Note: the PDK is modified. The flow below ran on ASAP7 with modified .lib files, in which the cells' delays, pin capacitances and power were randomly rescaled. The results are therefore not those of the original ASAP7. The other PDK files (.lef, .gds, wire RC) are unchanged.

==> src/rtl/spi_slave_datapath_pkg.sv <==
// Shared definitions for the SPI slave datapath, its controller and benches.
//   SPI_DATA_WIDTH / SPI_SYNC_STAGES : default word length and synchroniser depth
//   spi_mode_e                       : SPI mode encoding as {CPOL,CPHA}
//   mode_cpol / mode_cpha            : split a mode into its clock polarity/phase
package spi_slave_datapath_pkg;

  localparam int unsigned SPI_DATA_WIDTH  = 8;
  localparam int unsigned SPI_SYNC_STAGES = 2;

  typedef enum logic [1:0] {
    SPI_MODE0 = 2'b00,
    SPI_MODE1 = 2'b01,
    SPI_MODE2 = 2'b10,
    SPI_MODE3 = 2'b11
  } spi_mode_e;

  function automatic logic mode_cpol(input spi_mode_e mode);
    logic [1:0] bits;
    bits = mode;
    return bits[1];
  endfunction

  function automatic logic mode_cpha(input spi_mode_e mode);
    logic [1:0] bits;
    bits = mode;
    return bits[0];
  endfunction

endpackage

==> src/rtl/spi_slave_datapath_sync_edge.sv <==
// spi_sync_edge: multi-flop synchroniser with one extra delayed copy for
// edge detection.
//   clk_i, rst_ni : clock, asynchronous active-low reset
//   d_i           : raw asynchronous input
//   level_o       : synchronised level
//   rise_o/fall_o : one-cycle strobes when level_o changes 0->1 / 1->0
module spi_sync_edge #(
  parameter int unsigned STAGES    = 2,
  parameter logic        RESET_VAL = 1'b0
) (
  input  logic clk_i,
  input  logic rst_ni,
  input  logic d_i,
  output logic level_o,
  output logic rise_o,
  output logic fall_o
);

  logic [STAGES-1:0] sync_q;
  logic              prev_q;

  always_ff @(posedge clk_i or negedge rst_ni) begin
    if (!rst_ni) begin
      sync_q <= {STAGES{RESET_VAL}};
      prev_q <= RESET_VAL;
    end else begin
      sync_q <= {sync_q[STAGES-2:0], d_i};
      prev_q <= sync_q[STAGES-1];
    end
  end

  assign level_o = sync_q[STAGES-1];
  assign rise_o  = level_o & ~prev_q;
  assign fall_o  = ~level_o & prev_q;

endmodule

==> src/rtl/spi_slave_datapath.sv <==
// spi_slave_datapath: SPI slave front-end and MSB-first shift datapath.
// Synchronises SCLK/SS/MOSI, produces edge strobes, and executes the
// controller's load / shift commands on the TX and RX shift registers.
//   i_clk, i_reset          : system clock, asynchronous active-low reset
//   i_sclk, i_ss_n, i_mosi  : raw SPI pins
//   i_CPOL, i_CPHA          : SPI mode (static while selected)
//   i_load_register         : load TX from i_tx_data
//   i_shift_enable          : allow sample/drive events
//   i_tx_data, i_tx_valid   : head of TX FIFO
//   o_miso                  : TX MSB (1 while deselected)
//   o_SS                    : synchronised slave select
//   o_leading, o_trailing   : SCLK edge strobes
//   o_tx_ack, o_tx_underrun : TX word consumed / word boundary with no data
//   o_rx_data, o_DV         : last received word and its update strobe
module spi_slave_datapath
  import spi_slave_datapath_pkg::*;
#(
  parameter int unsigned DATA_WIDTH  = SPI_DATA_WIDTH,
  parameter int unsigned SYNC_STAGES = SPI_SYNC_STAGES
) (
  input  logic                  i_clk,
  input  logic                  i_reset,
  input  logic                  i_sclk,
  input  logic                  i_ss_n,
  input  logic                  i_mosi,
  input  logic                  i_CPOL,
  input  logic                  i_CPHA,
  input  logic                  i_load_register,
  input  logic                  i_shift_enable,
  input  logic [DATA_WIDTH-1:0] i_tx_data,
  input  logic                  i_tx_valid,
  output logic                  o_miso,
  output logic                  o_SS,
  output logic                  o_leading,
  output logic                  o_trailing,
  output logic                  o_tx_ack,
  output logic                  o_tx_underrun,
  output logic [DATA_WIDTH-1:0] o_rx_data,
  output logic                  o_DV
);

  localparam int unsigned          CNT_W    = $clog2(DATA_WIDTH);
  localparam logic [CNT_W-1:0]     LAST_BIT = CNT_W'(DATA_WIDTH - 1);

  logic sclk_lvl, sclk_rise, sclk_fall;
  logic ss_lvl, ss_rise, ss_fall;
  logic [SYNC_STAGES-1:0] mosi_sync_q;
  logic mosi_s;

  logic [DATA_WIDTH-1:0] tx_q, tx_d, rx_q, rx_d, rx_data_q, rx_data_d;
  logic [CNT_W-1:0]      cnt_q, cnt_d;
  logic                  dv_q, dv_d, ack_q, ack_d, unr_q, unr_d;
  logic                  ss_ok, sclk_edge, sample_ev, drive_ev;

  spi_sync_edge #(.STAGES(SYNC_STAGES), .RESET_VAL(1'b0)) u_sclk_sync (
    .clk_i(i_clk), .rst_ni(i_reset), .d_i(i_sclk),
    .level_o(sclk_lvl), .rise_o(sclk_rise), .fall_o(sclk_fall)
  );

  spi_sync_edge #(.STAGES(SYNC_STAGES), .RESET_VAL(1'b1)) u_ss_sync (
    .clk_i(i_clk), .rst_ni(i_reset), .d_i(i_ss_n),
    .level_o(ss_lvl), .rise_o(ss_rise), .fall_o(ss_fall)
  );

  // MOSI has the same depth as the SCLK level so data and edge line up.
  always_ff @(posedge i_clk or negedge i_reset) begin
    if (!i_reset) mosi_sync_q <= '0;
    else          mosi_sync_q <= {mosi_sync_q[SYNC_STAGES-2:0], i_mosi};
  end
  assign mosi_s = mosi_sync_q[SYNC_STAGES-1];

  // Selected now and last cycle: the SS-assert cycle (ss_fall) is excluded.
  assign ss_ok      = ~ss_lvl & ~ss_fall;
  assign sclk_edge  = ss_ok & (sclk_rise | sclk_fall);
  // Leading edge moves SCLK away from its idle level CPOL.
  assign o_leading  = sclk_edge & (sclk_lvl ^ i_CPOL);
  assign o_trailing = sclk_edge & ~(sclk_lvl ^ i_CPOL);
  assign sample_ev  = i_shift_enable & (i_CPHA ? o_trailing : o_leading);
  assign drive_ev   = i_shift_enable & (i_CPHA ? o_leading : o_trailing) & (cnt_q != '0);

  always_comb begin
    tx_d      = tx_q;
    rx_d      = rx_q;
    cnt_d     = cnt_q;
    rx_data_d = rx_data_q;
    dv_d      = 1'b0;
    ack_d     = 1'b0;
    unr_d     = 1'b0;
    if (ss_rise) begin
      tx_d  = '1;
      rx_d  = '0;
      cnt_d = '0;
    end else begin
      if (sample_ev) begin
        rx_d = {rx_q[DATA_WIDTH-2:0], mosi_s};
        if (cnt_q == LAST_BIT) begin
          rx_data_d = rx_d;
          dv_d      = 1'b1;
          cnt_d     = '0;
          if (i_tx_valid) begin
            tx_d  = i_tx_data;
            ack_d = 1'b1;
          end else begin
            tx_d  = '1;
            unr_d = 1'b1;
          end
        end else begin
          cnt_d = cnt_q + CNT_W'(1);
        end
      end
      if (drive_ev) tx_d = {tx_q[DATA_WIDTH-2:0], 1'b1};
      // An explicit load overrides any boundary reload; only one ack results.
      if (i_load_register) begin
        tx_d  = i_tx_data;
        ack_d = 1'b1;
        unr_d = 1'b0;
        cnt_d = '0;
      end
    end
  end

  always_ff @(posedge i_clk or negedge i_reset) begin
    if (!i_reset) begin
      tx_q      <= '1;
      rx_q      <= '0;
      cnt_q     <= '0;
      rx_data_q <= '0;
      dv_q      <= 1'b0;
      ack_q     <= 1'b0;
      unr_q     <= 1'b0;
    end else begin
      tx_q      <= tx_d;
      rx_q      <= rx_d;
      cnt_q     <= cnt_d;
      rx_data_q <= rx_data_d;
      dv_q      <= dv_d;
      ack_q     <= ack_d;
      unr_q     <= unr_d;
    end
  end

  assign o_SS          = ss_lvl;
  assign o_miso        = ss_lvl | tx_q[DATA_WIDTH-1];
  assign o_rx_data     = rx_data_q;
  assign o_DV          = dv_q;
  assign o_tx_ack      = ack_q;
  assign o_tx_underrun = unr_q;

endmodule

==> config.mk <==
export PLATFORM = asap7
export DESIGN_NAME = spi_slave_datapath
export DESIGN_NICKNAME = d
export VERILOG_FILES = /design/src/rtl/spi_slave_datapath_pkg.sv /design/src/rtl/spi_slave_datapath_sync_edge.sv /design/src/rtl/spi_slave_datapath.sv
export SDC_FILE = /design/constraint.sdc
export NUM_CORES = 1
export LEC_CHECK = 0
export ABC_AREA = 1
export BUFFER_PORTS_ARGS = -buffer_cell BUFx2_ASAP7_75t_R
export CAP_MARGIN = 10
export CORE_MARGIN = 1
export CORE_UTILIZATION = 55
export CORNER = TC
export CTS_CLUSTER_DIAMETER = 20
export DETAILED_ROUTE_END_ITERATION = 16
export PLACE_DENSITY = 0.78
export SLEW_MARGIN = 20
export SYNTH_ARGS = -nofsm -noshare
export SYNTH_HDL_FRONTEND = slang
export SYNTH_HIERARCHICAL = 1
export SYNTH_MINIMUM_KEEP_SIZE = 0
export SYNTH_SLANG_ARGS = --single-unit
export TC_NLDM_LIB_FILES = /design/modified/asap7sc7p5t_AO_RVT_TT_nldm_211120.lib /design/modified/asap7sc7p5t_INVBUF_RVT_TT_nldm_220122.lib /design/modified/asap7sc7p5t_OA_RVT_TT_nldm_211120.lib /design/modified/asap7sc7p5t_SIMPLE_RVT_TT_nldm_211120.lib /design/modified/asap7sc7p5t_SEQ_RVT_TT_nldm_220123.lib
==> constraint.sdc <==
# times in ps, capacitances in fF
create_clock -name i_clk -period 430 [get_ports i_clk]
set_input_delay 21.5 -clock i_clk [delete_from_list [all_inputs] [get_ports i_clk]]
set_output_delay 21.5 -clock i_clk [all_outputs]
set_load 1 [all_outputs]
==> asap7_excerpts/config.mk <==
# Some lines of asap7/config.mk
# The design's config.mk overrides what is set with ?=.
export DONT_USE_CELLS          = *x1p*_ASAP7* *xp*_ASAP7*
export DONT_USE_CELLS          += SDF* ICG*
export IO_PLACER_H             ?= M4
export IO_PLACER_V             ?= M5
export MIN_ROUTING_LAYER       ?= M2
export MIN_CLK_ROUTING_LAYER   ?= M4
export MAX_ROUTING_LAYER       ?= M7
==> asap7_excerpts/tech.lef <==
# Some lines of asap7/lef/asap7_tech_1x_201209.lef
LAYER M2
  TYPE ROUTING ;
  DIRECTION HORIZONTAL ;
  WIDTH 0.018 ;
  PITCH 0.045 0.036 ;
END M2
LAYER M3
  TYPE ROUTING ;
  DIRECTION VERTICAL ;
  PITCH 0.036 ;
  WIDTH 0.018 ;
END M3
LAYER M4
  TYPE ROUTING ;
  DIRECTION HORIZONTAL ;
  PITCH 0.048 ;
  WIDTH 0.024 ;
END M4
LAYER M5
  TYPE ROUTING ;
  DIRECTION VERTICAL ;
  PITCH 0.048 ;
  WIDTH 0.024 ;
END M5
LAYER M6
  TYPE ROUTING ;
  DIRECTION HORIZONTAL ;
  PITCH 0.064 ;
  WIDTH 0.032 ;
END M6
LAYER M7
  TYPE ROUTING ;
  DIRECTION VERTICAL ;
  PITCH 0.064 ;
  WIDTH 0.032 ;
  TYPE ROUTING ;
  DIRECTION VERTICAL ;
END M7
# Some lines of asap7/lef/asap7sc7p5t_28_R_1x_220121a.lef
SITE asap7sc7p5t
  CLASS CORE ;
  SIZE 0.054 BY 0.270 ;
END asap7sc7p5t
==> asap7_excerpts/setRC.tcl <==
# Some lines of asap7/setRC.tcl
# kohm/um and fF/um, for estimates until the routed wires are extracted.
set_layer_rc -layer M2 -resistance 4.62311E-02 -capacitance 1.84542E-01
set_layer_rc -layer M3 -resistance 3.63251E-02 -capacitance 1.53955E-01
set_layer_rc -layer M4 -resistance 2.03083E-02 -capacitance 1.89434E-01
set_layer_rc -layer M5 -resistance 1.93005E-02 -capacitance 1.71593E-01
set_layer_rc -layer M6 -resistance 1.18619E-02 -capacitance 1.76146E-01
set_layer_rc -layer M7 -resistance 1.25311E-02 -capacitance 1.47030E-01
set_wire_rc -signal -resistance 3.23151E-02 -capacitance 1.73323E-01
set_wire_rc -clock -resistance 5.13971E-02 -capacitance 1.44549E-01
==> asap7_excerpts/modified/cells.lib <==
/* Modified .lib (not the original ASAP7 values) */
/* Excerpt of the modified library that the flow read. It holds, for a selection of cell families,
   the type with the most total area after synthesis of run 1. It also covers part of the worst
   setup path after synthesis of run 1. Delay tables are given for some arcs of that path, cut to
   the rows and columns near its slews and loads. Where several tables fit an arc's edges, the
   slowest sets its delay; tables that set no delay on this path are left out. The other tables are
   samples, cut to their first index points. Units and nominal conditions, the same in each file,
   are given once. Other cells, attributes and tables are omitted. */
/* /design/modified/asap7sc7p5t_AO_RVT_TT_nldm_211120.lib (modified) */
library (asap7sc7p5t_AO_RVT_TT_nldm_211120) {
  delay_model : table_lookup;
  capacitive_load_unit (1,ff);
  leakage_power_unit : "1pW";
  time_unit : "1ps";
  voltage_unit : "1V";
  input_threshold_pct_fall : 50;
  input_threshold_pct_rise : 50;
  nom_voltage : 0.7;
  output_threshold_pct_fall : 50;
  output_threshold_pct_rise : 50;
  slew_lower_threshold_pct_fall : 10;
  slew_lower_threshold_pct_rise : 10;
  slew_upper_threshold_pct_fall : 90;
  slew_upper_threshold_pct_rise : 90;
  lu_table_template (delay_template_7x7_x1) {
    variable_1 : input_net_transition;
    variable_2 : total_output_net_capacitance;
  }
  cell (AOI21x1_ASAP7_75t_R) {
    area : 0.11664;
    leakage_power () {
      value : 116.802;
    }
    pin (Y) {
      direction : output;
      function : "(!A1 * !B) + (!A2 * !B)";
      timing () {
        related_pin : "A1";
        timing_sense : negative_unate;
        timing_type : combinational;
        cell_rise (delay_template_7x7_x1) {
          index_1 ("5, 10, 20");
          index_2 ("0.36, 0.72, 1.44");
          values ( \
            "9.37535, 11.1287, 14.4976", \
            "10.8064, 12.5431, 15.9322", \
            "12.9416, 15.0323, 18.7985" \
          );
        }
      }
    }
    pin (A1) {
      direction : input;
      capacitance : 1.07914;
    }
    pin (A2) {
      direction : input;
      capacitance : 0.93439;
    }
    pin (B) {
      direction : input;
      capacitance : 1.10034;
    }
  }
}
/* /design/modified/asap7sc7p5t_INVBUF_RVT_TT_nldm_220122.lib (modified) */
library (asap7sc7p5t_INVBUF_RVT_TT_nldm_211120) {
  lu_table_template (delay_template_7x7_x1) {
    variable_1 : input_net_transition;
    variable_2 : total_output_net_capacitance;
  }
  power_lut_template (power_template_7x7_x1) {
    variable_1 : input_transition_time;
    variable_2 : total_output_net_capacitance;
  }
  cell (BUFx2_ASAP7_75t_R) {
    area : 0.0729;
    leakage_power () {
      value : 114.598;
    }
    pin (Y) {
      direction : output;
      function : "A";
      timing () {
        related_pin : "A";
        timing_sense : positive_unate;
        timing_type : combinational;
        cell_rise (delay_template_7x7_x1) {
          index_1 ("5, 10");
          index_2 ("1.44, 2.88, 5.76");
          values ( \
            "18.1674, 21.7244, 28.134", \
            "20.0745, 23.5567, 30.0838" \
          );
        }
      }
    }
    pin (A) {
      direction : input;
      capacitance : 0.432766;
    }
  }
  cell (INVx1_ASAP7_75t_R) {
    area : 0.04374;
    leakage_power () {
      value : 53.7167;
    }
    pin (Y) {
      direction : output;
      function : "!A";
      internal_power () {
        related_pin : "A";
        rise_power (power_template_7x7_x1) {
          index_1 ("5, 10");
          index_2 ("0.72, 1.44, 2.88");
          values ( \
            "0.105771, 0.108539, 0.110408", \
            "0.101126, 0.103737, 0.104537" \
          );
        }
      }
    }
    pin (A) {
      direction : input;
      capacitance : 0.750113;
    }
  }
  cell (INVx4_ASAP7_75t_R) {
    area : 0.08748;
    pin (Y) {
      direction : output;
      function : "!A";
      timing () {
        related_pin : "A";
        timing_sense : negative_unate;
        timing_type : combinational;
        cell_fall (delay_template_7x7_x1) {
          index_1 ("20, 40, 80, 160");
          index_2 ("5.76, 11.52");
          values ( \
            "14.2366, 19.8965", \
            "18.9715, 26.5865", \
            "25.1204, 35.6915", \
            "32.98, 47.5309" \
          );
        }
      }
    }
    pin (A) {
      direction : input;
      capacitance : 2.8271;
    }
  }
}
/* /design/modified/asap7sc7p5t_OA_RVT_TT_nldm_211120.lib (modified) */
library (asap7sc7p5t_OA_RVT_TT_nldm_211120) {
  lu_table_template (delay_template_7x7_x1) {
    variable_1 : input_net_transition;
    variable_2 : total_output_net_capacitance;
  }
  power_lut_template (power_template_7x7_x1) {
    variable_1 : input_transition_time;
    variable_2 : total_output_net_capacitance;
  }
  cell (OAI21x1_ASAP7_75t_R) {
    area : 0.11664;
    leakage_power () {
      value : 155.494;
    }
    pin (Y) {
      direction : output;
      function : "(!A1 * !A2) + (!B)";
      timing () {
        related_pin : "A1";
        timing_sense : negative_unate;
        timing_type : combinational;
        cell_rise (delay_template_7x7_x1) {
          index_1 ("10, 20");
          index_2 ("2.88, 5.76, 11.52");
          values ( \
            "19.1934, 29.676, 50.676", \
            "22.3102, 32.7791, 53.6868" \
          );
        }
      }
      timing () {
        related_pin : "B";
        timing_sense : negative_unate;
        timing_type : combinational;
        when : "(!A1 * A2)";
        cell_rise (delay_template_7x7_x1) {
          index_1 ("5, 10, 20");
          index_2 ("0.72, 1.44");
          values ( \
            "5.53067, 6.93874", \
            "7.14638, 8.67185", \
            "9.45678, 11.5399" \
          );
        }
      }
      internal_power () {
        related_pin : "B";
        when : "(!A1 * A2)";
        rise_power (power_template_7x7_x1) {
          index_1 ("5, 10");
          index_2 ("0.72, 1.44, 2.88");
          values ( \
            "0.227811, 0.230258, 0.234189", \
            "0.221175, 0.225606, 0.227217" \
          );
        }
      }
    }
    pin (A1) {
      direction : input;
      capacitance : 1.04566;
    }
    pin (A2) {
      direction : input;
      capacitance : 0.895347;
    }
    pin (B) {
      direction : input;
      capacitance : 1.17565;
    }
  }
}
/* /design/modified/asap7sc7p5t_SIMPLE_RVT_TT_nldm_211120.lib (modified) */
library (asap7sc7p5t_SIMPLE_RVT_TT_nldm_211120) {
  lu_table_template (delay_template_7x7_x1) {
    variable_1 : input_net_transition;
    variable_2 : total_output_net_capacitance;
  }
  cell (AND3x1_ASAP7_75t_R) {
    area : 0.08748;
    leakage_power () {
      value : 78.5928;
    }
    pin (Y) {
      direction : output;
      function : "(A * B * C)";
      timing () {
        related_pin : "A";
        timing_sense : positive_unate;
        timing_type : combinational;
        cell_rise (delay_template_7x7_x1) {
          index_1 ("5, 10, 20");
          index_2 ("0.72, 1.44");
          values ( \
            "23.6555, 27.7404", \
            "25.0549, 29.191", \
            "28.1503, 32.1675" \
          );
        }
      }
    }
    pin (A) {
      direction : input;
      capacitance : 0.489497;
    }
    pin (B) {
      direction : input;
      capacitance : 0.459002;
    }
    pin (C) {
      direction : input;
      capacitance : 0.458401;
    }
  }
  cell (NAND2x1_ASAP7_75t_R) {
    area : 0.08748;
    leakage_power () {
      value : 99.4467;
    }
    pin (Y) {
      direction : output;
      function : "(!A) + (!B)";
    }
    pin (A) {
      direction : input;
      capacitance : 0.950576;
    }
    pin (B) {
      direction : input;
      capacitance : 0.950718;
    }
  }
  cell (NAND2x2_ASAP7_75t_R) {
    area : 0.1458;
    pin (Y) {
      direction : output;
      function : "(!A) + (!B)";
      timing () {
        related_pin : "B";
        timing_sense : negative_unate;
        timing_type : combinational;
        cell_rise (delay_template_7x7_x1) {
          index_1 ("5, 10");
          index_2 ("5.76, 11.52, 23.04");
          values ( \
            "17.4056, 28.8496, 51.4977", \
            "19.0302, 30.5114, 53.172" \
          );
        }
      }
    }
    pin (A) {
      direction : input;
      capacitance : 1.84517;
    }
    pin (B) {
      direction : input;
      capacitance : 1.95794;
    }
  }
  cell (NOR2x1_ASAP7_75t_R) {
    area : 0.08748;
    leakage_power () {
      value : 73.8565;
    }
    pin (Y) {
      direction : output;
      function : "(!A * !B)";
    }
    pin (A) {
      direction : input;
      capacitance : 1.17159;
    }
    pin (B) {
      direction : input;
      capacitance : 1.1901;
    }
  }
  cell (NOR3x1_ASAP7_75t_R) {
    area : 0.16038;
    pin (Y) {
      direction : output;
      function : "(!A * !B * !C)";
      timing () {
        related_pin : "A";
        timing_sense : negative_unate;
        timing_type : combinational;
        cell_fall (delay_template_7x7_x1) {
          index_1 ("40, 80, 160");
          index_2 ("0.72, 1.44, 2.88");
          values ( \
            "14.4664, 17.8862, 23.3858", \
            "19.1952, 23.7912, 31.133", \
            "25.9126, 32.0739, 42.1026" \
          );
        }
      }
    }
    pin (A) {
      direction : input;
      capacitance : 1.53953;
    }
    pin (B) {
      direction : input;
      capacitance : 1.49551;
    }
    pin (C) {
      direction : input;
      capacitance : 1.44518;
    }
  }
  cell (OR2x2_ASAP7_75t_R) {
    area : 0.08748;
    pin (Y) {
      direction : output;
      function : "(A) + (B)";
      timing () {
        related_pin : "B";
        timing_sense : positive_unate;
        timing_type : combinational;
        cell_fall (delay_template_7x7_x1) {
          index_1 ("10, 20");
          index_2 ("1.44, 2.88");
          values ( \
            "18.315, 20.9171", \
            "20.7645, 23.367" \
          );
        }
      }
    }
    pin (A) {
      direction : input;
      capacitance : 0.420575;
    }
    pin (B) {
      direction : input;
      capacitance : 0.432234;
    }
  }
  cell (OR3x1_ASAP7_75t_R) {
    area : 0.08748;
    leakage_power () {
      value : 114.592;
    }
    pin (Y) {
      direction : output;
      function : "(A) + (B) + (C)";
    }
    pin (A) {
      direction : input;
      capacitance : 0.490952;
    }
    pin (B) {
      direction : input;
      capacitance : 0.459041;
    }
    pin (C) {
      direction : input;
      capacitance : 0.459279;
    }
  }
  cell (TIEHIx1_ASAP7_75t_R) {
    area : 0.04374;
    leakage_power () {
      value : 0.938211;
    }
    pin (H) {
      direction : output;
      function : "1";
    }
  }
  cell (XNOR2x2_ASAP7_75t_R) {
    area : 0.16038;
    leakage_power () {
      value : 219.979;
    }
    pin (Y) {
      direction : output;
      function : "(A * B) + (!A * !B)";
      timing () {
        related_pin : "A";
        timing_sense : positive_unate;
        timing_type : combinational;
        when : "B";
        cell_rise (delay_template_7x7_x1) {
          index_1 ("5, 10, 20");
          index_2 ("1.44, 2.88, 5.76");
          values ( \
            "19.2159, 22.4589, 28.0281", \
            "20.2291, 23.4716, 29.0419", \
            "22.2018, 25.4336, 30.9832" \
          );
        }
      }
    }
    pin (A) {
      direction : input;
      capacitance : 0.778124;
    }
    pin (B) {
      direction : input;
      capacitance : 0.752278;
    }
  }
}
/* /design/modified/asap7sc7p5t_SEQ_RVT_TT_nldm_220123.lib (modified) */
library (asap7sc7p5t_SEQ_RVT_TT_nldm_220123) {
  lu_table_template (delay_template_7x7) {
    variable_1 : input_net_transition;
    variable_2 : total_output_net_capacitance;
  }
  power_lut_template (passive_power_template_7x1) {
    variable_1 : input_transition_time;
  }
  cell (DFFASRHQNx1_ASAP7_75t_R) {
    area : 0.37908;
    leakage_power () {
      value : 219.302;
    }
    pin (QN) {
      direction : output;
      function : "IQN";
      timing () {
        related_pin : "CLK";
        timing_sense : non_unate;
        timing_type : rising_edge;
        cell_fall (delay_template_7x7) {
          index_1 ("5, 10, 20");
          index_2 ("2.88, 5.76");
          values ( \
            "80.6593, 96.7744", \
            "82.7345, 98.8494", \
            "86.7674, 102.885" \
          );
        }
      }
    }
    pin (CLK) {
      direction : input;
      capacitance : 0.467528;
      internal_power () {
        when : "(!D * !RESETN * !SETN * !QN)";
        rise_power (passive_power_template_7x1) {
          index_1 ("5, 10");
          values ( \
            "0.208271, 0.206004" \
          );
        }
      }
    }
    pin (D) {
      direction : input;
      capacitance : 0.567296;
    }
    pin (RESETN) {
      direction : input;
      capacitance : 0.747188;
    }
    pin (SETN) {
      direction : input;
      capacitance : 1.09024;
    }
    ff (IQN,IQNN) {
      clear : "!SETN";
      clocked_on : "CLK";
      next_state : "!D";
      preset : "!RESETN";
    }
  }
}
(results with the modified .lib)
# Word level (Yosys, flattened, before mapping)
# Index checks and enable logic that the tools add are counted.
[word_totals]
reg_bits = 37
latch_bits = 0
ram_bits = 0
romBits = 0
inputBits = 18
out_inout_bits = 15
word_cells = 69
memories = 0
[classes]
addsub = 1
mul = 0
div_mod_pow = 0
magnitude_cmp = 0
eq_ne = 1
shifts = 0
n_mux = 27
n_bitwise = 21
reduce_logical = 7
[op_table]
columns = ["operator", "n"]
rows = [
  ["$mux 8", 6],
  ["$mux 1", 15],
  ["$mux 7", 2],
  ["$mux 3", 4],
  ["$and 1x1->1", 11],
  ["$reduce_bool 4->1", 2],
  ["$not 1->1", 7],
  ["$reduce_bool 3->1", 2],
  ["$add 3x1->3 const B", 1],
  ["$eq 3x3->1 const B", 1],
  ["$reduce_and 3->1", 1],
  ["$or 1x1->1", 2],
  ["$reduce_and 2->1", 1],
  ["$reduce_bool 2->1", 1],
  ["$xor 1x1->1", 1],
]

# Depth between registers and ports, before layout
# Gate-level depths: netlist of run 1.
[logic_depth]
word_depth = 12
mapped_depth = 11

# Modules after synthesis
# Netlist of run 1, hierarchy kept.
[modules_own_cells]
columns = ["module", "instances", "cells_each", "area_each_um2", "seq_area_each_um2"]
rows = [
  ["spi_slave_datapath", 1, 200, 27.352, 11.751],
  ["spi_sync_edge", 2, 9, 1.604, 1.137],
]

# Worst setup path before layout of run 1
# No wires, ideal clock.
[synth_path]
path_kind = "reg2reg"
startpoint = "register u_sclk_sync.sync_q[1]"
endpoint = "register tx_q[0]"
setup_time_ps = 33.0
arrival_time_ps = 283.0
slack_ps = 114.1
path_stages_with_launch = 10
synth_period_minus_slack_ps = 315.9
path_cell_list = "DFFASRHQNx1 INVx4 NOR2x2 OR2x2 NAND2x2 NOR3x1 OAI21x1 INVx4 OR3x1 OAI21x1"
[synth_between]
elab_chain_cells = 11
word_cells_on_any_way = 20
cone_classes = "mux (5); bitwise (12); reduce/logical (3)"
[synth_rtl]
columns = ["item", "line_no", "source"]
rows = [
  ["start, declared", "spi_slave_datapath_sync_edge.sv:19", "logic [STAGES-1:0] sync_q;"],
  ["start signal, assigned", "spi_slave_datapath_sync_edge.sv:24", "sync_q <= {STAGES{RESET_VAL}};"],
  ["start signal, assigned", "spi_slave_datapath_sync_edge.sv:27", "sync_q <= {sync_q[STAGES-2:0], d_i};"],
  ["$not 1->1 *", "spi_slave_datapath_sync_edge.sv:34", "assign fall_o = ~level_o & prev_q;"],
  ["$and 1x1->1 *", "spi_slave_datapath_sync_edge.sv:34", ""],
  ["named net sclk_fall", "spi_slave_datapath.sv:45", "logic sclk_lvl, sclk_rise, sclk_fall;"],
  ["$or 1x1->1 *", "spi_slave_datapath.sv:74", "assign sclk_edge = ss_ok & (sclk_rise | sclk_fall);"],
  ["$and 1x1->1 *", "spi_slave_datapath.sv:74", ""],
  ["$and 1x1->1 (on tied branches)", "spi_slave_datapath.sv:77, spi_slave_datapath.sv:76", ""],
  ["$mux 1", "spi_slave_datapath.sv:79", "assign drive_ev = i_shift_enable & (i_CPHA ? o_leading : o_trailing) & (cnt_q != '0);"],
  ["$and 1x1->1 (2 in series)", "spi_slave_datapath.sv:79", ""],
  ["$mux 8", "spi_slave_datapath.sv:111", "if (drive_ev) tx_d = {tx_q[DATA_WIDTH-2:0], 1'b1};"],
  ["$mux 8", "spi_slave_datapath.sv:113", "if (i_load_register) begin"],
  ["$mux 8", "spi_slave_datapath.sv:89", "if (ss_rise) begin"],
  ["end signal, assigned", "spi_slave_datapath.sv:132", "tx_q <= tx_d;"],
  ["end, declared", "spi_slave_datapath.sv:50", "logic [DATA_WIDTH-1:0] tx_q, tx_d, rx_q, rx_d, rx_data_q, rx_data_d;"],
]
# The timed path passes the listed nets; every way through them passes the cells marked *.
# A chain may end at the register's enable or synchronous reset.

# Final worst setup path of run 1
[layout_path]
startpoint = "register u_sclk_sync.sync_q[1]"
endpoint = "register rx_data_q[2] (netlist: o_rx_data[2])"
[layout_between]
elab_chain_cells = 8
word_cells_on_any_way = 12
cone_classes = "mux (1); bitwise (10); reduce/logical (1)"
[layout_rtl]
columns = ["item", "line_no", "source"]
rows = [
  ["$not 1->1 *", "spi_slave_datapath_sync_edge.sv:34", ""],
  ["$and 1x1->1 *", "spi_slave_datapath_sync_edge.sv:34", ""],
  ["named net sclk_fall", "spi_slave_datapath.sv:45", ""],
  ["$or 1x1->1 *", "spi_slave_datapath.sv:74", ""],
  ["$and 1x1->1 *", "spi_slave_datapath.sv:74", ""],
  ["$and 1x1->1 (on tied branches)", "spi_slave_datapath.sv:76, spi_slave_datapath.sv:77", ""],
  ["$mux 1 *", "spi_slave_datapath.sv:78", "assign sample_ev = i_shift_enable & (i_CPHA ? o_trailing : o_leading);"],
  ["$and 1x1->1 *", "spi_slave_datapath.sv:78", ""],
  ["$reduce_and 3->1 (no line) *", "n/a", ""],
  ["end signal, assigned", "spi_slave_datapath.sv:135", "rx_data_q <= rx_data_d;"],
  ["end, declared", "spi_slave_datapath.sv:50", ""],
]
# Marked as above.

# Cells and area after synthesis of run 1, for the excerpt's cell types
[synth_cell_usage]
columns = ["lib_cell", "n", "total_area_um2"]
rows = [
  ["DFFASRHQNx1", 37, 14.026],
  ["OAI21x1", 52, 6.065],
  ["INVx1", 42, 1.837],
  ["OR3x1", 18, 1.575],
  ["NOR2x1", 13, 1.137],
  ["AOI21x1", 9, 1.050],
  ["NAND2x1", 11, 0.962],
  ["NOR3x1", 4, 0.642],
  ["BUFx2", 4, 0.292],
  ["INVx4", 3, 0.262],
  ["AND3x1", 2, 0.175],
  ["XNOR2x2", 1, 0.160],
  ["NAND2x2", 1, 0.146],
  ["TIEHIx1", 3, 0.131],
  ["OR2x2", 1, 0.087],
  ["other types (8)", 17, 2.012],
  ["total", 218, 30.560],
]

# Cell delays on the worst setup path before layout of run 1
# No wires, ideal clock.
[synth_launch]
path_kind = "reg2reg"
launch_clk_at_ps = 0.0
[synth_arcs]
columns = ["lib_cell", "pins", "edge_in_out", "in_slew_ps", "load_cap_fF", "cell_delay_ps", "out_arrival_ps"]
rows = [
  ["DFFASRHQNx1", "CLK to QN", "rise to fall", 0.0, 4.00, 84.8, 84.8],
  ["INVx4", "A to Y", "fall to rise", 54.3, 4.41, 21.8, 106.6],
  ["NOR2x2", "B to Y", "rise to fall", 25.0, 0.43, 8.8, 115.4],
  ["OR2x2", "B to Y", "fall to fall", 14.0, 1.96, 20.2, 135.6],
  ["NAND2x2", "B to Y", "fall to rise", 9.8, 9.75, 26.9, 162.5],
  ["NOR3x1", "A to Y", "rise to fall", 49.4, 1.03, 17.2, 179.7],
  ["OAI21x1", "A1 to Y", "fall to rise", 17.0, 9.09, 44.0, 223.7],
  ["INVx4", "A to Y", "rise to fall", 79.4, 5.93, 25.3, 249.0],
  ["OR3x1", "C to Y", "fall to fall", 29.1, 1.18, 26.7, 275.7],
  ["OAI21x1", "B to Y", "fall to rise", 12.1, 0.57, 7.3, 283.0],
]
[synth_path_end]
arrival_time_ps = 283.0
required_ps = 397.0
slack_ps = 114.1

(results with the modified .lib)
==> results of run 1 <==
-- cell usage after synthesis, types with 2 or more instances --
library cell              n  area [sq um]
AND3x1_ASAP7_75t_R        2         0.175
INVx4_ASAP7_75t_R         3         0.262
NAND2x1_ASAP7_75t_R      11         0.962
INVx1_ASAP7_75t_R        42          1.84
AOI21x1_ASAP7_75t_R       9          1.05
NOR2x1_ASAP7_75t_R       13          1.14
INVx2_ASAP7_75t_R         4         0.233
OAI21x1_ASAP7_75t_R      52          6.07
TIEHIx1_ASAP7_75t_R       3         0.131
OR3x1_ASAP7_75t_R        18          1.57
NOR2x2_ASAP7_75t_R        6         0.875
DFFASRHQNx1_ASAP7_75t_R  37          14.0
BUFx6f_ASAP7_75t_R        2         0.292
BUFx2_ASAP7_75t_R         4         0.292
NOR3x1_ASAP7_75t_R        4         0.642
-- how the worst max path moves through the flow --
stage,end,slack (ps),cells after the start
floorplan,tx_q[0],114,9
global placement,o_rx_data[1],88,9
detailed placement,o_rx_data[0],79,9
CTS,o_rx_data[2],76,9
global route,o_rx_data[1],60,9
finish,o_rx_data[2],75,9
-- state kept, by name, summed over array words and instances (netlist names) --
register / flops
mosi_sync_q: 2
u_sclk_sync/prev_q: 1
u_ss_sync/sync_q: 2
o_tx_ack: 1
o_tx_underrun: 1
u_sclk_sync/sync_q: 2
cnt_q: 3
u_ss_sync/prev_q: 1
o_DV: 1
tx_q: 8
rx_q: 7
o_rx_data: 8
-- layer usage --
| metal | wire [um] | global-route usage |
|---|---|---|
| M4 | 48 | 0.0278 |
| M5 | 19 | 0.0266 |
| M3 | 225 | 0.141 |
| M7 | 0 | 0 |
| M2 | 189 | 0.173 |
| M6 | 0 | 0 |
-- placed cells by master (no fill, tap or decap) --
| cell | count |
|---|---|
| NAND2x1_ASAP7_75t_R | 11 |
| NOR3x1_ASAP7_75t_R | 4 |
| OAI21x1_ASAP7_75t_R | 52 |
| INVx1_ASAP7_75t_R | 42 |
| INVx3_ASAP7_75t_R | 1 |
| OAI22x1_ASAP7_75t_R | 1 |
| BUFx2_ASAP7_75t_R | 57 |
| OR2x2_ASAP7_75t_R | 1 |
| XNOR2x2_ASAP7_75t_R | 1 |
| AOI21x1_ASAP7_75t_R | 9 |
| OR3x1_ASAP7_75t_R | 18 |
| BUFx3_ASAP7_75t_R | 2 |
| NOR2x1_ASAP7_75t_R | 13 |
| TIEHIx1_ASAP7_75t_R | 37 |
| DFFASRHQNx1_ASAP7_75t_R | 37 |
| INVx2_ASAP7_75t_R | 6 |
| XOR2x2_ASAP7_75t_R | 1 |
| OA21x2_ASAP7_75t_R | 1 |
| INVx4_ASAP7_75t_R | 3 |
| NAND2x2_ASAP7_75t_R | 1 |
| NOR2x2_ASAP7_75t_R | 6 |
| AND3x1_ASAP7_75t_R | 2 |
-- cell type report --
type / count / area (sq um) / share of cell area
sequential: 37 / 14.0 / 0.375
multi-input combinational: 121 / 13.3 / 0.356
timing repair buffer: 54 / 3.97 / 0.106
inverter: 49 / 2.33 / 0.0625
tie: 37 / 1.62 / 0.0433
tap: 54 / 1.57 / 0.0422
clock buffer: 5 / 0.365 / 0.00976
clock inverter: 3 / 0.190 / 0.00507
-- critical path, cell delays in order, from the launching register on --
cell	delay, ps
DFFASRHQNx1_ASAP7_75t_R	99
INVx4_ASAP7_75t_R	23
NOR2x2_ASAP7_75t_R	9
OR2x2_ASAP7_75t_R	21
NAND2x2_ASAP7_75t_R	28
NOR3x1_ASAP7_75t_R	18
OAI21x1_ASAP7_75t_R	24
OR3x1_ASAP7_75t_R	68
NAND2x1_ASAP7_75t_R	24
OAI21x1_ASAP7_75t_R	11
-- cell families after synthesis --
group,count (synthesis),share of synthesized area
AO/OA/AOI/OAI,63,0.241
other,3,0.00429
AND/OR/NAND/NOR,56,0.183
flip-flops,37,0.459
buffers and inverters,57,0.102
XOR/XNOR,2,0.0105
-- repair_timing --
action                                 CTS  global route
hold buffers                            20             0
endpoints found under the hold margin   39             0
setup buffers                            0             0
-- stage by stage --
stage                     utilization  worst slack, ps  hold WS (ps)  power, mW
after floorplan                     -              114         -10.5     0.0935
after global placement          0.655             87.7          25.9      0.103
after detailed placement        0.655             79.3          26.0      0.104
after CTS                       0.693             76.1          5.23      0.153
after global routing            0.693             59.8          6.72      0.159
final                           0.693             74.8          3.89      0.152
-- power breakdown --
group / internal, mW / switching [mW]
sequential: 0.0599 / 0.00375
clock: 0.0133 / 0.0346
combinational: 0.0135 / 0.0273
==> impl_results.md, run 1 <==
- Critical Path RT: 462 ps
- Maximum count of clock buffers along a single path: 2
- Setup CP Type: reg2reg
- Number of inserted filler cells in the final layout: 310
- DIE HEIGHT: 9.45 um
- Status: completed
- Setup TNS Final: 0 ps
- Share of the cycle needed by the critical path after routing: 0.826
- Register-to-Register Setup Slack: 75 ps
- Antenna diode instance count: 0
- Cell Rows: 27
- Setup violators final: 0
- Placeable core region: 53.9 sq um
- DRC viols: 0
- Total CTS buffers: 5
- Slew Viols, Final: 0
- Start point of the critical path: u_sclk_sync/sync_q[1]
- DRC violation total after the first TritonRoute iteration: 14
- Die width: 9.45 um
- Leftover overflow at the end of global routing: 0
- Fraction of registers with async set or reset after synthesis: 1.00
- Antenna Nets Post-Route: 0
- Critical Path AT: 387 ps
- Fraction of final layout cells with drive strength greater than 1: 0.261
- Placed Instance Area: 35.3 sq um
- I/O pin count: 33
- Number of clock sinks: 37
- Final net count: 323
- Clock tree root driver cell: BUFx2_ASAP7_75t_R
- TritonCTS clock tree: done
- Relative slew slack: 0.406
- Area of the die: 89.4 sq um
- Total via count after detailed routing: 2047
- Critical path peak fanout: 18
- Worst clock skew: 5.17 ps
- Initial standard-cell utilization of the core: 0.567
- Leading register cell type out of synthesis: DFFASRHQNx1_ASAP7_75t_R
- First-pass GRT wire length: 863 um
- Leakage power of the design: 21.2 nW
- Synthesized instance count: 218
- Quantity of gates resized following cts: 0
- Type of the tightest min-delay check: in2async
- Sequential share of the synthesized area: 0.459
- Vias in the first global route: 1990
- Number of synthesized register bits: 37
- Final worst path period need: 355 ps
- Final HPWL from detailed placement: 351 um
- Average routed wire per standard cell: 1.34 um
- Transition time at the pin with the least slew margin: 190 ps
- Layout Cell Area excl Fill: 37.4 sq um
- Count of maximum capacitance violations: 0
- H-tree levels: 2
- DR vias/cell: 5.69
- Kind of start point of the critical path: register
- Setup repair after global routing missed its margin: false
- Number of unique standard cell types used by synthesis: 23
- Worst-case vdd ir drop: 0.953 mV
- Count of input and output buffers: 32
- Final GP Congestion: 0.554
- Number of warnings issued by yosys: 34
- Length in cells of the worst reg-to-reg path: 9
- Area growth, synth to finish: 22.2%
- CTS clock-pin slew for the worst setup and hold paths: 38 ps
- Worst r2r dst: o_rx_data[2]
- GRT Overall Usage: 0.0747
- WL final: 483 um
- Ratio of total power to cell area: 4080 nW/um^2
- Fin cells: 360
- Cell Count Post-Placement: 332
- Mapped Area: 30.6 sq um
- Maximum number of pins on one net before global-route repair: 38
- Avg Cell Area, Syn: 0.140 sq um
- Worst skew pair latency: 55 ps
- Number of search-and-repair iterations in the first detailed-routing pass: 2
- Reg-to-reg startpoint: u_sclk_sync/sync_q[1]
- Hold Vio Cnt, Final: 0
- Critical path endpoint category: register
- Fmax: 2820 MHz
(Power assumes the default switching activity.)
==> inputs of run 2 (changes only) <==
Settings changed: ABC_AREA 1 to 0, CORE_UTILIZATION 55 to 52.
Clock period 430 ps to 325 ps, I/O delays scaled along.
(results with the modified .lib)
==> impl_results.md, run 2 <==
- Final GP Congestion: 0.542 (-2.3%)
- Leading register cell type out of synthesis: DFFASRHQNx1_ASAP7_75t_R
- Share of the cycle needed by the critical path after routing: 0.978 (+0.151)
- Initial standard-cell utilization of the core: 0.540 (-0.0265)
- Relative slew slack: 0.668 (+0.262)
- DR vias/cell: 5.98 (+5.3%)
- Antenna Nets Post-Route: 0 (unchanged)
- Setup violators final: 0 (unchanged)
- Type of the tightest min-delay check: in2reg
- Transition time at the pin with the least slew margin: 106 ps (-83.9 ps)
- Vias in the first global route: 1854 (-6.8%)
- Placed Instance Area: 34.2 sq um (-3.3%)
- Area growth, synth to finish: 25.1%
- Critical Path RT: 361 ps (-101 ps)
- Total via count after detailed routing: 1993 (-2.6%)
- Avg Cell Area, Syn: 0.157 sq um (+12%)
- Core utilization of the finished layout: 0.675 (-0.0172)
- Worst-case vdd ir drop: 2.23 mV (+130%)
- Fmax: 3150 MHz (+12%)
- Number of unique standard cell types used by synthesis: 34 (+48%)
- Hold Vio Cnt, Final: 0 (unchanged)
- Critical path peak fanout: 5 (-13)
- CTS clock-pin slew for the worst setup and hold paths: 37 ps (about the same)
- Number of clock sinks: 37 (unchanged)
- Die width: 9.54 um (+0.89%)
- Leakage power of the design: 23.4 nW (+11%)
- First-pass GRT wire length: 813 um (-5.8%)
- Slew Viols, Final: 0 (unchanged)
- Worst clock skew: 4.70 ps (-0.471 ps)
- Minimum hold slack: 1.97 ps (-1.92 ps)
- Ratio of total power to cell area: 5660 nW/um^2 (+39%)
- Power consumption: 209 uW (+37%)
- Leading cell types by count after synthesis: DFFASRHQNx1_ASAP7_75t_R, INVx1_ASAP7_75t_R, BUFx2_ASAP7_75t_R
- Most common cell in the netlist: DFFASRHQNx1_ASAP7_75t_R
- Critical path endpoint category: register
- I/O pin count: 33 (unchanged)
- Setup TNS Final: 0 ps (unchanged)
- Status: completed
- Critical Path AT: 353 ps (-34 ps)
- Worst skew pair latency: 54 ps (about the same)
- Fraction of final layout cells with drive strength greater than 1: 0.416 (+0.154)
- DRC viols: 0 (unchanged)
- Number of inserted filler cells in the final layout: 291 (-6.1%)
- Layout Cell Area excl Fill: 37.0 sq um (-1.1%)
- Final HPWL from detailed placement: 362 um (+3.2%)
- Internal: 137 uW (+57%)
- Number of warnings issued by yosys: 34 (unchanged)
- GRT Overall Usage: 0.0713 (-0.00338)
- Fin cells: 333 (-7.5%)
- Worst-case setup margin in the final layout: 7.30 ps (-67.5 ps)
- Largest area contributor in the synthesized netlist: DFFASRHQNx1_ASAP7_75t_R
- WL final: 507 um (+5.0%)
- H-tree levels: 2 (unchanged)
- Number of synthesized register bits: 37 (unchanged)
- Share of total power in the clock network: 0.354 (+0.039)
- Final worst path period need: 318 ps (-37.5 ps)
- Clock tree root driver cell: BUFx2_ASAP7_75t_R
- Placeable core region: 54.7 sq um (+1.5%)
- Power spent charging and discharging nets: 72.7 uW (+11%)
- Mapped Area: 29.6 sq um (-3.3%)
- DIE HEIGHT: 9.54 um (+0.89%)
- Final net count: 296 (-8.4%)
- Count of input and output buffers: 32 (unchanged)
- Commonest cells after routing, fill and taps aside: BUFx2_ASAP7_75t_R, DFFASRHQNx1_ASAP7_75t_R, TIEHIx1_ASAP7_75t_R
- DRC violation total after the first TritonRoute iteration: 34 (+20)
- Maximum number of pins on one net before global-route repair: 20 (-47%)
- Average routed wire per standard cell: 1.52 um (+13%)
- Switching share of power: 0.347 (-0.0835)
- Count of maximum capacitance violations: 0 (unchanged)
- Total CTS buffers: 5 (unchanged)
- Antenna diode instance count: 0 (unchanged)
- Sequential share of the synthesized area: 0.475 (+0.0156)
- Kind of start point of the critical path: register
- Sequential Power Share: 0.432 (+0.014)
- Logic pwr share: 0.214 (-0.054)
- Leftover overflow at the end of global routing: 0 (unchanged)
- Area of the die: 91.0 sq um (+1.8%)
- Fraction of registers with async set or reset after synthesis: 1.00 (unchanged)
- Cell Count Post-Placement: 300 (-9.6%)
- TritonCTS clock tree: done
- Most frequent standard cell in the layout excluding fill and tap cells: BUFx2_ASAP7_75t_R
- Share of Yosys cell area claimed by the top area cell type: 0.475 (+0.0156)
- Maximum count of clock buffers along a single path: 2 (unchanged)
- Cell Rows: 27 (unchanged)
- Number of search-and-repair iterations in the first detailed-routing pass: 3 (+1)
- Synthesized instance count: 188 (-14%)
- Setup CP Type: reg2reg
- Synth top area cells: DFFASRHQNx1_ASAP7_75t_R, OA31x2_ASAP7_75t_R, INVx1_ASAP7_75t_R
- Pre-CTS WS: -7.06 ps (-86.4 ps)
-- run 2: cell families after synthesis --
family | Yosys count | synth area share
simple gates | 49 | 0.177
other cells | 3 | 0.00444
buf+inv | 52 | 0.113
compound gates | 42 | 0.202
xor+xnor | 5 | 0.0281
flops | 37 | 0.475
-- run 2: metal layers --
layer,global-route usage,share of wire,wire (um),vias to the layer above
M5,0.0254,0.036,18,0
M2,0.152,0.34,171,1065
M3,0.146,0.52,265,136
M1,-,-,-,763
M6,0,0,0,0
M7,0,0,0,-
M4,0.0253,0.10,52,29
-- run 2: timing repair --
item                                    in CTS  in global routing
cloned                                       0                  1
setup buffers                                2                  1
pin swaps                                    1                  1
hold buffers                                17                  4
endpoints found under the setup margin       9                  7
gates resized for setup                      0                  4
hold endpoints to repair                    26                  4
-- run 2: final cells by class --
cell class | count | area (sq um) | area share
Sequential cell | 37 | 14.0 | 0.379
Multi-Input combinational cell | 96 | 12.1 | 0.326
Timing Repair Buffer | 67 | 5.38 | 0.146
Tie cell | 37 | 1.62 | 0.0438
Inverter | 34 | 1.59 | 0.0430
Tap cell | 54 | 1.57 | 0.0426
Clock buffer | 7 | 0.656 | 0.0178
Clock inverter | 1 | 0.0583 | 0.00158
-- run 2: power by group through the flow --
stage	Combinational (mW)	Sequential, mW	Clock [mW]
after floorplan	0.0302	0.0925	0
after global placement	0.0394	0.0930	0
after detailed placement	0.0398	0.0932	0
after CTS	0.0430	0.0904	0.0758
after global routing	0.0474	0.0908	0.0787
final	0.0448	0.0905	0.0741
-- run 2: worst paths after layout --
check / startpoint / endpoint / slack (ps) / cells after the start
worst max-delay path: u_sclk_sync/sync_q[1] / tx_q[1] / 7 / 9
min in group asynchronous: i_reset / o_rx_data[0] / 2 / 4
worst min-delay path: i_tx_data[7] / tx_q[7] / 2 / 3
worst min register to register: u_ss_sync/sync_q[0] / u_ss_sync/sync_q[1] / 57 / 1
worst max register to register: u_sclk_sync/sync_q[1] / tx_q[1] / 7 / 9
max in group asynchronous: i_reset / u_ss_sync/sync_q[0] / 243 / 4
-- run 2: worst max-delay path: stages, from the launching register on --
cell and delay (ps):
DFFASRHQNx1_ASAP7_75t_R 92, INVx4_ASAP7_75t_R 21, AND2x4_ASAP7_75t_R 24, NOR2x1_ASAP7_75t_R 13
NOR3x1_ASAP7_75t_R 15, BUFx6f_ASAP7_75t_R 22, AND3x2_ASAP7_75t_R 33, BUFx6f_ASAP7_75t_R 23
OA31x2_ASAP7_75t_R 24, AO221x2_ASAP7_75t_R 31
==> inputs of run 3 (changes only) <==
Settings changed: CAP_MARGIN 10 to 20, RECOVER_POWER set to 25.
(results with the modified .lib)
==> impl_results.md, run 3 (synthesized netlist as in run 2, its figures left out) <==
- Status: completed
- Critical Path RT: 361 ps (about the same)
- DR vias/cell: 5.98 (unchanged)
- DRC violation total after the first TritonRoute iteration: 34 (unchanged)
- Maximum count of clock buffers along a single path: 2 (unchanged)
- Commonest cells after routing, fill and taps aside: BUFx2_ASAP7_75t_R, DFFASRHQNx1_ASAP7_75t_R, TIEHIx1_ASAP7_75t_R
- Maximum number of pins on one net before global-route repair: 20 (unchanged)
- Worst clock skew: 4.70 ps (unchanged)
- Minimum hold slack: 1.97 ps (unchanged)
- WL final: 507 um (unchanged)
- Cell Rows: 27 (unchanged)
- Ratio of total power to cell area: 5660 nW/um^2 (about the same)
- Clock tree root driver cell: BUFx2_ASAP7_75t_R
- Reg-to-reg startpoint: u_sclk_sync/sync_q[1]
- Final HPWL from detailed placement: 362 um (unchanged)
- Series of cell instances along the critical path: INVx4 -> AND2x4 -> NOR2x1 -> NOR3x1 -> BUFx6f -> AND3x2 -> BUFx6f -> OA31x2 -> AO221x2
- Fin cells: 333 (unchanged)
- Vias in the first global route: 1854 (unchanged)
- Fmax: 3150 MHz (unchanged)
- Share of the cycle needed by the critical path after routing: 0.978 (unchanged)
- Relative slew slack: 0.668 (about the same)
- GRT Overall Usage: 0.0713 (unchanged)
- Placeable core region: 54.7 sq um (unchanged)
- Critical path endpoint category: register
- Fraction of final layout cells with drive strength greater than 1: 0.416 (unchanged)
- TritonCTS clock tree: done
- Area growth, synth to finish: 25.0% (about the same)
- Antenna diode instance count: 0 (unchanged)
- Die width: 9.54 um (unchanged)
- Master of the slowest instance on the critical path: DFFASRHQNx1_ASAP7_75t_R
- Count of maximum capacitance violations: 0 (unchanged)
- Initial standard-cell utilization of the core: 0.540 (unchanged)
- H-tree levels: 2 (unchanged)
- Kind of start point of the critical path: register
- Final net count: 296 (unchanged)
- Number of inserted filler cells in the final layout: 292 (+0.34%)
- Cell Count Post-Placement: 300 (unchanged)
- Leftover overflow at the end of global routing: 0 (unchanged)
- Critical path peak fanout: 5 (unchanged)
- Total via count after detailed routing: 1993 (unchanged)
- I/O pin count: 33 (unchanged)
- Kind of cell with the highest combined delay on the critical path: flip-flops
- Start point of the critical path: u_sclk_sync/sync_q[1]
- Final GP Congestion: 0.542 (unchanged)
- CTS clock-pin slew for the worst setup and hold paths: 37 ps (about the same)
- Total CTS buffers: 5 (unchanged)
- Area of the die: 91.0 sq um (unchanged)
- Count of input and output buffers: 32 (unchanged)
- Average routed wire per standard cell: 1.52 um (unchanged)
- Number of clock sinks: 37 (unchanged)
- Hold Vio Cnt, Final: 0 (unchanged)
- Type of the tightest min-delay check: in2reg
- Final worst path period need: 318 ps (unchanged)
- DIE HEIGHT: 9.54 um (unchanged)
- Slowest stage delay, CP: 92 ps (about the same)
- Number of search-and-repair iterations in the first detailed-routing pass: 3 (unchanged)
- Setup violators final: 0 (unchanged)
- Most used cell, CP: BUFx6f_ASAP7_75t_R
- Worst-case vdd ir drop: 2.23 mV (about the same)
- Antenna Nets Post-Route: 0 (unchanged)
- Slew Viols, Final: 0 (unchanged)
- Hold wc startpoint: i_tx_data[7]
- First-pass GRT wire length: 813 um (unchanged)
- Critical Path AT: 353 ps (about the same)
- DRC viols: 0 (unchanged)
- Worst path bufs/invs: 3 (unchanged)
- Transition time at the pin with the least slew margin: 106 ps (-0.00293 ps)
- Setup CP Type: reg2reg
- Leakage power of the design: 23.4 nW (-0.12%)
- Worst skew pair latency: 54 ps (about the same)
- Most frequent standard cell in the layout excluding fill and tap cells: BUFx2_ASAP7_75t_R
run 3: what timing repair did:
item,in CTS,in global routing
endpoints found under the hold margin,26,4
endpoints found under the setup margin,9,7
setup buffers,2,1
cloned,0,1
pin swaps,1,1
hold buffers,17,4
resized for setup,0,4
run 3: power breakdown:
group	internal, mW	leakage (nW)	total, mW	switching, mW
clock network	0.0311	0.684	0.0741	0.0430
registers	0.0858	4.97	0.0905	0.00472
logic	0.0197	17.7	0.0447	0.0250
run 3: stage by stage:
step / setup slack [ps] / power [mW] / area [sq um] / setup TNS (ps) / util
after global routing: -1.00 / 0.217 / 36.9 / -1.08 / 0.675
after detailed placement: -7.06 / 0.133 / 34.2 / -46.2 / 0.625
after floorplan: 4.46 / 0.123 / 31.0 / 0 / -
after CTS: 1.24 / 0.209 / 36.4 / 0 / 0.665
after global placement: -3.31 / 0.132 / 34.2 / -22.6 / 0.625
final: 7.30 / 0.209 / 36.9 / 0 / 0.675
run 3: final timing paths:
check / to / cells past startpoint / slack (ps)
setup / recovery: tx_q[1] / 9 / 7
hold / removal: tx_q[7] / 3 / 2
setup reg to reg: tx_q[1] / 9 / 7
hold reg to reg: u_ss_sync/sync_q[1] / 1 / 57
max in group asynchronous: u_ss_sync/sync_q[0] / 4 / 243
min in group asynchronous: o_rx_data[0] / 4 / 10
run 3: worst min-delay path, stage by stage:
cell,delay [ps]
BUFx2_ASAP7_75t_R,16
AO21x1_ASAP7_75t_R,19
AO221x2_ASAP7_75t_R,30
run 3: layer usage:
layer  vias to the layer above  GRT usage  share of wire  routed length, um
M5                           0     0.0254          0.036                 18
M7                           -          0              0                  0
M6                           0          0              0                  0
M4                          29     0.0253           0.10                 52
M1                         763          -              -                  -
M2                        1065      0.152           0.34                171
M3                         136      0.146           0.52                265
run 3: area by class of cell:
class / instances / area (sq um) / share of cell area
clock buffers: 7 / 0.656 / 0.0178
clock inverters: 1 / 0.0583 / 0.00158
inverters: 34 / 1.59 / 0.0430
multi-input cells: 96 / 12.1 / 0.326
flip-flops and latches: 37 / 14.0 / 0.380
well taps: 54 / 1.57 / 0.0426
tie cells: 37 / 1.62 / 0.0438
repair buffers: 67 / 5.37 / 0.145
